File: config.mk
export PLATFORM = asap7
export DESIGN_NAME = latch_stage
export DESIGN_NICKNAME = d
export VERILOG_FILES = /design/src/rtl/latch_stage.sv
export SDC_FILE = /design/constraint.sdc
export NUM_CORES = 1
export LEC_CHECK = 0
export ABC_CLOCK_PERIOD_IN_PS = 200
export BUFFER_PORTS_ARGS = -buffer_cell BUFx3_ASAP7_75t_R
export CAP_MARGIN = 20
export CORE_AREA = 2.5 2.5 9.9 10.1
export CORNER = TC
export CTS_CLUSTER_SIZE = 30
export DETAILED_ROUTE_END_ITERATION = 12
export DIE_AREA = 0 0 12.4 12.6
export HOLD_SLACK_MARGIN = 2.0
export PLACE_DENSITY = 0.84
export SLEW_MARGIN = 10
export SYNTH_ARGS = -nofsm -noshare
export SYNTH_HDL_FRONTEND = slang
export SYNTH_SLANG_ARGS = --single-unit
File: constraint.sdc
# times in ps, capacitances in fF
create_clock -name clock -period 200 [get_ports clock]
set_input_delay 30 -clock clock [delete_from_list [all_inputs] [get_ports clock]]
set_output_delay 30 -clock clock [all_outputs]
set_load 3 [all_outputs]
File: src/rtl/latch_stage.sv
// Parametrised inter-stage pipeline latch: valid bit, flush, bubble insertion, held-cycle counter.
// Define LATCH_STAGE_STATS_EN to add the stat_stalls / stat_bubbles counters.
module latch_stage #(
  parameter int                 WIDTH       = 32,
  parameter logic [WIDTH-1:0]   BUBBLE      = '0,
  parameter int                 STALL_WIDTH = 6,
  parameter int                 STAGE       = 2,
  parameter int                 HOLD_WIDTH  = 8
) (
  input  logic                   clock,
  input  logic                   reset,
  input  logic [STALL_WIDTH-1:0] stall,
  input  logic                   flush,
  input  logic                   in_valid,
  input  logic [WIDTH-1:0]       in_data,
  output logic                   out_valid,
  output logic [WIDTH-1:0]       out_data,
  output logic [HOLD_WIDTH-1:0]  out_held,
`ifdef LATCH_STAGE_STATS_EN
  output logic [31:0]            stat_stalls,
  output logic [31:0]            stat_bubbles,
`endif
  output logic                   out_bubble
);

  if (STAGE < 0 || STAGE > STALL_WIDTH - 2) begin : g_bad_stage
    $error("latch_stage: STAGE must lie in 0..STALL_WIDTH-2");
  end

  logic up;
  logic dn;
  logic unused_stall_bits;

  assign up = stall[STAGE];
  assign dn = stall[STAGE+1];
  // Only two bits of the stall vector matter here; the rest are deliberately ignored.
  assign unused_stall_bits = ^stall;

  logic                  vld_p1;
  logic [WIDTH-1:0]      data_p1;
  logic [HOLD_WIDTH-1:0] held_p1;
  logic                  bubble_p1;

  // ---- stage boundary: upstream -> latch register ----
  always_ff @(posedge clock) begin
    if (reset || flush) begin
      vld_p1    <= 1'b0;
      data_p1   <= BUBBLE;
      held_p1   <= '0;
      bubble_p1 <= 1'b0;
    end else if (up && !dn) begin
      vld_p1    <= 1'b0;
      data_p1   <= BUBBLE;
      held_p1   <= '0;
      bubble_p1 <= 1'b1;
    end else if (!up) begin
      vld_p1    <= in_valid;
      data_p1   <= in_data;
      held_p1   <= '0;
      bubble_p1 <= 1'b0;
    end else if (held_p1 != {HOLD_WIDTH{1'b1}}) begin
      held_p1   <= held_p1 + 1'b1;
    end
  end

  assign out_valid  = vld_p1;
  assign out_data   = data_p1;
  assign out_held   = held_p1;
  assign out_bubble = bubble_p1;

`ifdef LATCH_STAGE_STATS_EN
  logic [31:0] stalls_p1;
  logic [31:0] bubbles_p1;

  // Statistics survive flush; only reset clears them.
  always_ff @(posedge clock) begin
    if (reset) begin
      stalls_p1  <= '0;
      bubbles_p1 <= '0;
    end else if (!flush) begin
      if (up && dn)  stalls_p1  <= stalls_p1 + 32'd1;
      if (up && !dn) bubbles_p1 <= bubbles_p1 + 32'd1;
    end
  end

  assign stat_stalls  = stalls_p1;
  assign stat_bubbles = bubbles_p1;
`endif

endmodule

# == Word level (Yosys, flattened, before mapping) ==
# Cells that the tools add are included.
# totals
reg_bits,42
input_bits,42
output_inout_bits,42
wordCells,15
# op_classes
n_addsub,1
eq_ne,2
muxes,2
bitwise,1
n_reduce_logical,5
# ops
operator,n
8-bit by 1-bit adder with 8-bit output (second input constant),1
8-bit inequality test (second input constant),1
3-bit OR reduction,1
1-bit two-way mux,2
2-bit by 1-bit inequality test with 1-bit output (second input constant),1
2-bit OR reduction,1
1-bit logical AND,1
1-bit logical NOT,1
1-bit logical OR,1
1-bit NOT,1

# == Longest topological paths before layout ==
# Gate-level depths: netlist (run 1).
# logic_depth
word_depth,3
depth_mapped,5
mapped_depth_nobuf,3

# == Least setup slack after synthesis (run 1) ==
# OpenSTA, ideal clock, no wires.
# synth_path
path_kind,reg-to-reg
from,"register held_p1[0], in the netlist out_held[0]"
to,"register held_p1[4], in the netlist out_held[4]"
setup_ps,6.8
arrival_ps,184.8
t_required_ps,193.2
setup_slack_ps,8.4
path_stages_with_launch,5
path_buffers,1
period_less_slack_ps,191.6
cell_sequence,DFFHQNx1 -> OR4x1 -> BUFx6f -> AO21x1 -> OA211x2
# synth_between
elab_chain_len,1
word_cells_on_any_way,2
classes_between,add/sub (1); eq/ne (1)
# synth_rtl
item,line_no,text
"start, declared",41,logic [HOLD_WIDTH-1:0] held_p1;
"start signal, assigned",62,held_p1 <= held_p1 + 1'b1;
8-bit by 1-bit adder with 8-bit output / 8-bit inequality test (equally long branches),"62, 61",
# Several ways; a longest one is shown, not always the timed one.
# A chain may end at the register's enable or synchronous reset.

# == Final worst setup path (run 1) ==
# layout_path
from,"register held_p1[6], in the netlist out_held[6]"
to,"register held_p1[1], in the netlist out_held[1]"
# layout_between
elab_chain_len,1
# layout_rtl
item,line_no,text
8-bit inequality test,61,end else if (held_p1 != {HOLD_WIDTH{1'b1}}) begin
# No other way between the ends.

==> out/metrics.csv, run 1 <==
metric,value,unit
Worst setup SP type,flop,
achievable clock frequency,5.046,GHz
pre-CTS setup slack,13.16,ps
number of warnings printed during yosys synthesis,1,
buffer levels on the longest clock path,2,
hold path start,flush,
all-layer global routing usage,5.002,%
Root Buffer Master,BUFx2_ASAP7_75t_R,
share of post-route cells with drive strength above 1,66.78,%
layer carrying the most global-route usage,M3,
global-route track usage on M4,3.069,%
antenna diode count,0,
maximum resistive drop on vdd,2870,uV
net count of the mapped netlist,235,
last weighted congestion value of the routability-driven placer,0.5569,
net switching fraction of the power,24.85,%
post-route core utilization,65.80,%
headroom to the max-slew limit,77.51,%
remaining routing DRC violations,0,
Initial DRC Count,58,
highest net fanout along the worst path,4,
number of cells produced by synthesis,193,
M3 GRT Util,9.405,%
power density over the cells,12670,mW/mm2
number of cells in the finished layout apart from fillers,343,
Hold Path Class,in -> reg,
clock slew at reported path FFs,38,ps
cell area after technology mapping,24.98,um2
initial cell density of the core,46.65,%
DP Area,33.49,um2
# placed instances,326,
WS Path Type,reg -> reg,
source of the critical timing path,out_held[6],
share of total power in combinational logic,16.4,%
post-route standard cell area excluding fillers,35.23,um2
final worst setup slack,1.840,ps
clock share of power,26.0,%
worst flop-to-flop path endpoint,out_held[1],
average wire per standard cell,1.851,um
worst path arrival time,245,ps
TritonCTS clock tree,done,
clock buffers created by TritonCTS,5,
most common library cell in the layout ignoring fill and taps,BUFx3_ASAP7_75t_R,
Leak Pwr,38.54,nW
syn avg cell area,0.1294,um2
Tcrit/Tclk final,99.08,%
Setup crit end kind,flop,
Fin Setup TNS,0,ps
number of clock sinks,42,
pin count of the biggest net entering global routing,34,
wire length of the first global-routing pass,988,um
filler instances,290,
Detail Placement HPWL,522.1,um
Worst Hold End,out_bubble,
Area Growth Syn to Fin,41.04,%
post-detailed-routing wire length,635,um
vias after detailed routing,1983,
Reg2Reg Launch Point,out_held[6],
global route overflow,0,
Max Clock Skew,0.3174,ps
die extent in y,12.60,um
Net Sw Power,0.1109,mW
number of global-route vias before repair,1987,
x dimension of the die,12.40,um
hold-critical path depth,3,
Synth cell types,19,
"top library cells by usage in the layout, fill and taps aside","BUFx3_ASAP7_75t_R, DFFHQNx1_ASAP7_75t_R, OA211x2_ASAP7_75t_R",
total count of hold-check failures in the final report,0,
Core Region,53.54,um2
# H-tree levels,2,
Int Pwr,0.3354,mW
remaining number of nets flagged by the antenna check after routing,0,
number of cell instances on the worst register-to-register path,4,
sequential-to-total area share from yosys stat,49.04,%
final number of max-transition violations,0,
I/O pins,84,
placement row count,27,
quantity of I/O buffers inserted on ports,79,
number of maximum-capacitance violations,0,
clock latency on the worst-skew pair,54,ps
"Req. time, crit path",247,ps
final net count,330,
die area,156.2,um2
M2 demand-to-capacity share in global routing,8.211,%
result of the run,"finished, final reports clean",
unrepaired setup endpoints after global routing,yes,
first-pass detailed-route iteration total,4,
sequential group share of total power,57.7,%
worst reg2reg setup slack,2,ps
Final Critical Period,198.2,ps
number of vias per cell,5.781,
worst slew pin tran,71.96,ps
Seq cells post-synth,42,
final-report setup violation count,0,
[synth_stat cells]
cell                   n  area share, %
OR3x1_ASAP7_75t_R      1           0.35
AND3x1_ASAP7_75t_R     1           0.35
NOR2x1_ASAP7_75t_R     3            1.1
OA211x2_ASAP7_75t_R   38             18
BUFx2_ASAP7_75t_R      6            1.8
BUFx3_ASAP7_75t_R      4            1.4
INVx2_ASAP7_75t_R      2           0.47
BUFx6f_ASAP7_75t_R     2            1.2
INVx1_ASAP7_75t_R     42            7.4
OR2x2_ASAP7_75t_R     35             12
AND5x1_ASAP7_75t_R     1           0.47
OAI21x1_ASAP7_75t_R    2           0.93
AND3x2_ASAP7_75t_R     2           0.82
DFFHQNx1_ASAP7_75t_R  42             49
NAND2x1_ASAP7_75t_R    4            1.4
OR4x1_ASAP7_75t_R      3            1.2
NOR3x1_ASAP7_75t_R     1           0.64
OA21x2_ASAP7_75t_R     3            1.2
AO21x1_ASAP7_75t_R     1           0.35
[worst max-delay path by stage]
stage                     cells after the start  slack, ps     endpoint
after floorplan                               4          8  out_held[4]
after global placement                        3         15  out_held[4]
after detailed placement                      3         13  out_held[5]
after CTS                                     3        0.1  out_held[5]
after global routing                          3         -6  out_held[2]
final                                         4          2  out_held[1]
[registers in the layout, summed over array words and instances, names as in the netlist]
register / count
out_valid: 1
out_data: 32
out_held: 8
out_bubble: 1
[what timing repair did]
item                                    CTS  global route
setup buffers                             6             3
endpoints found under the setup margin    6             8
pin swaps                                 0             1
gates resized for setup                   3             8
hold buffers                              0             1
hold endpoints to repair                  0             1
[layer usage]
| layer | vias to the layer above | wire length (um) |
|---|---|---|
| M7 | - | 0 |
| M6 | 0 | 0 |
| M5 | 2 | 80 |
| M4 | 63 | 68 |
| M3 | 125 | 290 |
| M2 | 985 | 196 |
| M1 | 808 | - |
[logic make-up (layout without fill, tap and decap cells)]
logic type             after synthesis  in the layout  synth area share, %
flip-flops                          42             42                49.04
AO/OA/AOI/OAI                       44             44                20.26
buffers and inverters               56            152                12.14
AND/OR/NAND/NOR                     51             51                18.56
[layout make-up]
cell class / count / area (um2) / share of cell area, %
Clock inverter: 1 / 0.07290 / 0.2070
Tap cell: 54 / 1.575 / 4.470
Timing Repair Buffer: 100 / 9.083 / 25.79
Sequential cell: 42 / 12.25 / 34.77
Clock buffer: 7 / 0.5103 / 1.449
Inverter: 44 / 2.041 / 5.795
Multi-Input combinational cell: 95 / 9.696 / 27.52
[power groups by stage]
| stage | Sequential [mW] | Combinational (mW) | Clock (mW) |
|---|---|---|---|
| 2_1_floorplan | 0.269 | 0.0412 | 0 |
| 3_3_place_gp | 0.268 | 0.0719 | 0 |
| 6_report | 0.257 | 0.0730 | 0.116 |
| 5_1_grt | 0.257 | 0.0771 | 0.125 |
| 3_5_place_dp | 0.269 | 0.0727 | 0 |
| 4_1_cts | 0.257 | 0.0733 | 0.117 |
[through the flow]
stage / hold slack, ps / power, mW
floorplan: 53.02 / 0.3097
global placement: 70.38 / 0.3404
detailed placement: 70.59 / 0.3413
CTS: 4.325 / 0.4477
global route: 10.07 / 0.4598
finish: 13.95 / 0.4464
[worst max-delay path: stages (launching register included)]
cell and delay [ps]:
DFFHQNx1_ASAP7_75t_R 71, BUFx3_ASAP7_75t_R 29, OR4x1_ASAP7_75t_R 45, NOR2x1_ASAP7_75t_R 17
OA211x2_ASAP7_75t_R 28
No activity file was read; power rests on OpenSTA's default activity.
==> inputs of run 2 (changes only) <==
SETUP_SLACK_MARGIN = 2.0   (was default)
==> out/metrics.csv, run 2 (synthesis gave the netlist of run 1 again) <==
metric,value,unit
result of the run,"finished, final reports clean",
global route overflow,0,
Tcrit/Tclk final,98.47,%
clock buffers created by TritonCTS,5,
number of vias per cell,5.728,
remaining number of nets flagged by the antenna check after routing,0,
power density over the cells,12520,mW/mm2
remaining routing DRC violations,0,
worst slew pin tran,71.89,ps
final net count,333,
worst path arrival time,167,ps
post-detailed-routing wire length,646,um
Root Buffer Master,BUFx2_ASAP7_75t_R,
number of maximum-capacitance violations,0,
wire length of the first global-routing pass,992,um
die extent in y,12.60,um
Area Growth Syn to Fin,42.67,%
clock latency on the worst-skew pair,54,ps
Core Region,53.54,um2
WS Path Type,reg -> out,
maximum resistive drop on vdd,2862,uV
achievable clock frequency,5.078,GHz
share of post-route cells with drive strength above 1,67.47,%
M2 wire length,198,um
number of flip-flops under the largest register name,32,
number of global-route vias before repair,1997,
power after layout,0.4460,mW
# H-tree levels,2,
vias after detailed routing,1982,
sum of M3 wire segment lengths after detailed routing,300,um
I/O pins,84,
Leak Pwr,39.66,nW
Reg2Reg Launch Point,out_held[1],
"top library cells by usage in the layout, fill and taps aside","BUFx3_ASAP7_75t_R, DFFHQNx1_ASAP7_75t_R, OA211x2_ASAP7_75t_R",
most common library cell in the layout ignoring fill and taps,BUFx3_ASAP7_75t_R,
Hold Path Class,in -> reg,
initial cell density of the core,46.65,%
number of clock sinks,42,
final-report setup violation count,0,
antenna diode count,0,
highest net fanout along the worst path,2,
"Req. time, crit path",170,ps
die area,156.2,um2
Final Critical Period,196.9,ps
Routed M4 length,69,um
Max Clock Skew,0.6428,ps
filler instances,291,
pin count of the biggest net entering global routing,34,
Worst setup SP type,flop,
buffer levels on the longest clock path,2,
Setup crit end kind,output port,
average wire per standard cell,1.867,um
first-pass detailed-route iteration total,4,
unrepaired setup endpoints after global routing,yes,
quantity of I/O buffers inserted on ports,79,
Hold Worst Slack,14.15,ps
last weighted congestion value of the routability-driven placer,0.5569,
final number of max-transition violations,0,
clock slew at reported path FFs,38,ps
Fin Setup TNS,0,ps
TritonCTS clock tree,done,
headroom to the max-slew limit,77.53,%
all-layer global routing usage,5.024,%
Initial DRC Count,48,
total count of hold-check failures in the final report,0,
Detail Placement HPWL,522.1,um
source of the critical timing path,out_held[1],
hold path start,flush,
placement row count,27,
x dimension of the die,12.40,um
run 2: cell count changes in the layout (fill, tap and decap cells not counted):
cell	delta
BUFx6f_ASAP7_75t_R	+2
INVx3_ASAP7_75t_R	+1
BUFx3_ASAP7_75t_R	+1
INVx1_ASAP7_75t_R	-1
run 2: repair_timing:
| action | 4_1_cts | 5_1_grt |
|---|---|---|
| setup buffers | 7 | 4 |
| hold buffers | 0 | 1 |
| hold endpoints to repair | 0 | 1 |
| resized for setup | 8 | 6 |
| endpoints found under the setup margin | 7 | 7 |
run 2: through the flow:
stage	cell area [um2]	util [%]	setup WS [ps]	std cells
floorplan	24.98	-	8.403	193
global placement	33.49	62.55	14.55	326
detailed placement	33.49	62.55	13.16	326
CTS	34.99	65.36	0.1381	341
global route	35.63	66.56	-6.315	346
finish	35.63	66.56	3.059	346
run 2: area by class of cell:
type                    instances  area (um2)  area share, %
clock buffers                   7      0.5103          1.432
clock inverters                 1     0.07290         0.2046
inverters                      44       2.070          5.810
multi-input cells              95       9.696          27.21
flip-flops and latches         42       12.25          34.37
well taps                      54       1.575          4.419
repair buffers                103       9.462          26.55
run 2: path summary, 6_finish.rpt:
path | endpoint | slack, ps | depth (start not counted)
setup / recovery | out_held[1] | 3 | 3
hold / removal | out_bubble | 14 | 3
setup reg to reg | out_held[3] | 8 | 5
hold reg to reg | out_data[16] | 75 | 2
run 2: worst max-delay path, stage by stage (launching register included):
cell and delay, ps:
DFFHQNx1_ASAP7_75t_R 61, BUFx3_ASAP7_75t_R 25, INVx3_ASAP7_75t_R 9, BUFx6f_ASAP7_75t_R 17
run 2: routing by layer:
metal | up-vias | part of all wire, % | GRT usage, %
M2 | 990 | 31 | 8.211
M3 | 113 | 46 | 9.518
M1 | 814 | - | -
M4 | 63 | 11 | 3.121
M6 | 0 | 0 | 0
M5 | 2 | 12 | 4.020
M7 | - | 0 | 0
run 2: where the power goes:
part | internal [mW] | switching, mW | leakage, nW | total, mW
Combinational | 0.0428 | 0.0302 | 29.8 | 0.0730
Clock | 0.0374 | 0.0783 | 0.554 | 0.116
Sequential | 0.255 | 0.00209 | 9.30 | 0.257
Total | 0.335 | 0.111 | 39.7 | 0.446
==> inputs of run 3 (changes only) <==
ABC_CLOCK_PERIOD_IN_PS = 260   (was 200)
clock period = 260 ps   (was 200 ps; I/O delays follow)
==> out/metrics.csv, run 3 (synthesis gave the netlist of run 1 again) <==
metric,value,unit
result of the run,"finished, final reports clean",
number of vias per cell,5.947,
Max Clock Skew,0.3167,ps
die extent in y,12.60,um
clock latency on the worst-skew pair,53,ps
number of maximum-capacitance violations,0,
initial cell density of the core,46.65,%
pin count of the biggest net entering global routing,34,
CP peak stage delay,84,ps
Worst setup SP type,flop,
first-pass detailed-route iteration total,2,
# H-tree levels,2,
Detail Placement HPWL,501.8,um
highest net fanout along the worst path,7,
headroom to the max-slew limit,68.88,%
number of global-route vias before repair,1831,
unrepaired setup endpoints after global routing,no,
I/O pins,84,
most common library cell in the layout ignoring fill and taps,BUFx3_ASAP7_75t_R,
die area,156.2,um2
Root Buffer Master,BUFx2_ASAP7_75t_R,
Resized Gates After CTS,0,
Final Critical Period,215.8,ps
number of buffers added for setup after CTS,0,
global route overflow,0,
final number of max-transition violations,0,
all-layer global routing usage,4.739,%
number of flip-flops under the largest register name,32,
Initial DRC Count,46,
number of clock sinks,42,
"Req. time, crit path",221,ps
last weighted congestion value of the routability-driven placer,0.5538,
cell type of the slowest stage on the worst timing path,DFFHQNx1_ASAP7_75t_R,
number of cells in the finished layout apart from fillers,323,
total count of hold-check failures in the final report,0,
buffer levels on the longest clock path,2,
antenna diode count,0,
share of post-route cells with drive strength above 1,62.45,%
Setup crit end kind,output port,
vias after detailed routing,1921,
area taken by multi-input logic gates,9.696,um2
filler instances,289,
placement row count,27,
Tcrit/Tclk final,82.99,%
Reg area,12.25,um2
quantity of I/O buffers inserted on ports,79,
worst path arrival time,177,ps
Fin Setup TNS,0,ps
sequence of cells on the critical path,"INVx1, BUFx3",
final net count,311,
"top library cells by usage in the layout, fill and taps aside","BUFx3_ASAP7_75t_R, INVx1_ASAP7_75t_R, DFFHQNx1_ASAP7_75t_R",
count of hold-fix buffers inserted at cts,0,
average wire per standard cell,1.920,um
x dimension of the die,12.40,um
Leak Pwr,33.56,nW
post-detailed-routing wire length,620,um
clock buffers created by TritonCTS,5,
Core Region,53.54,um2
worst slew pin tran,99.57,ps
power density over the cells,10160,mW/mm2
remaining number of nets flagged by the antenna check after routing,0,
wire length of the first global-routing pass,930,um
achievable clock frequency,4.635,GHz
final-report setup violation count,0,
maximum resistive drop on vdd,2134,uV
remaining routing DRC violations,0,
# placed instances,316,
clock slew at reported path FFs,35,ps
Area Growth Syn to Fin,32.40,%
Hold Path Class,in -> reg,
WS Path Type,reg -> out,
TritonCTS clock tree,done,
[run 3: cell count changes in the layout (fill, tap and decap cells not counted), sizes merged]
cell / before / now
BUF: 110 / 88
INV: 45 / 44
[run 3: cell type report]
type                       instances  area share [%]
clock buffer                       7           1.543
inverter                          44           5.908
multi-input combinational         95           29.32
sequential                        42           37.04
tap                               54           4.762
timing repair buffer              81           21.43
[run 3: through the flow]
stage	total power, mW	worst slack (ps)	util, %	hold slack [ps]	cell area (um2)
5_1_grt	0.3459	35.49	61.76	13.54	33.07
2_1_floorplan	0.2383	68.40	-	62.02	24.98
6_report	0.3361	44.23	61.76	17.89	33.07
3_3_place_gp	0.2603	53.07	60.81	75.24	32.56
4_1_cts	0.3384	42.44	61.76	16.73	33.07
3_5_place_dp	0.2609	52.94	60.81	75.40	32.56
[run 3: worst paths after layout]
check          startpoint           end  slack (ps)  cells past startpoint
max           out_held[4]   out_held[4]          44                      2
min              stall[3]    out_bubble          18                      3
max reg2reg   out_held[0]   out_held[5]          55                      3
min reg2reg  out_data[22]  out_data[22]          75                      2
[run 3: layer usage]
layer  vias to the layer above  wire [um]  track usage (%)
M1                         769          -                -
M2                         969        201            8.258
M3                         115        258            7.983
M4                          66         67            2.631
M5                           2         93            4.860
M6                           0          0                0
M7                           -          0                0
[run 3: power by group]
part	total [mW]	switching [mW]	internal (mW)
Sequential	0.198	0.00174	0.196
Combinational	0.0536	0.0225	0.0311
Clock	0.0843	0.0571	0.0272
[run 3: worst max-delay path, delay by kind of cell (launching register included)]
| kind | cells | cell delay, ps |
|---|---|---|
| buffers and inverters | 2 | 39 |
| DFF | 1 | 84 |
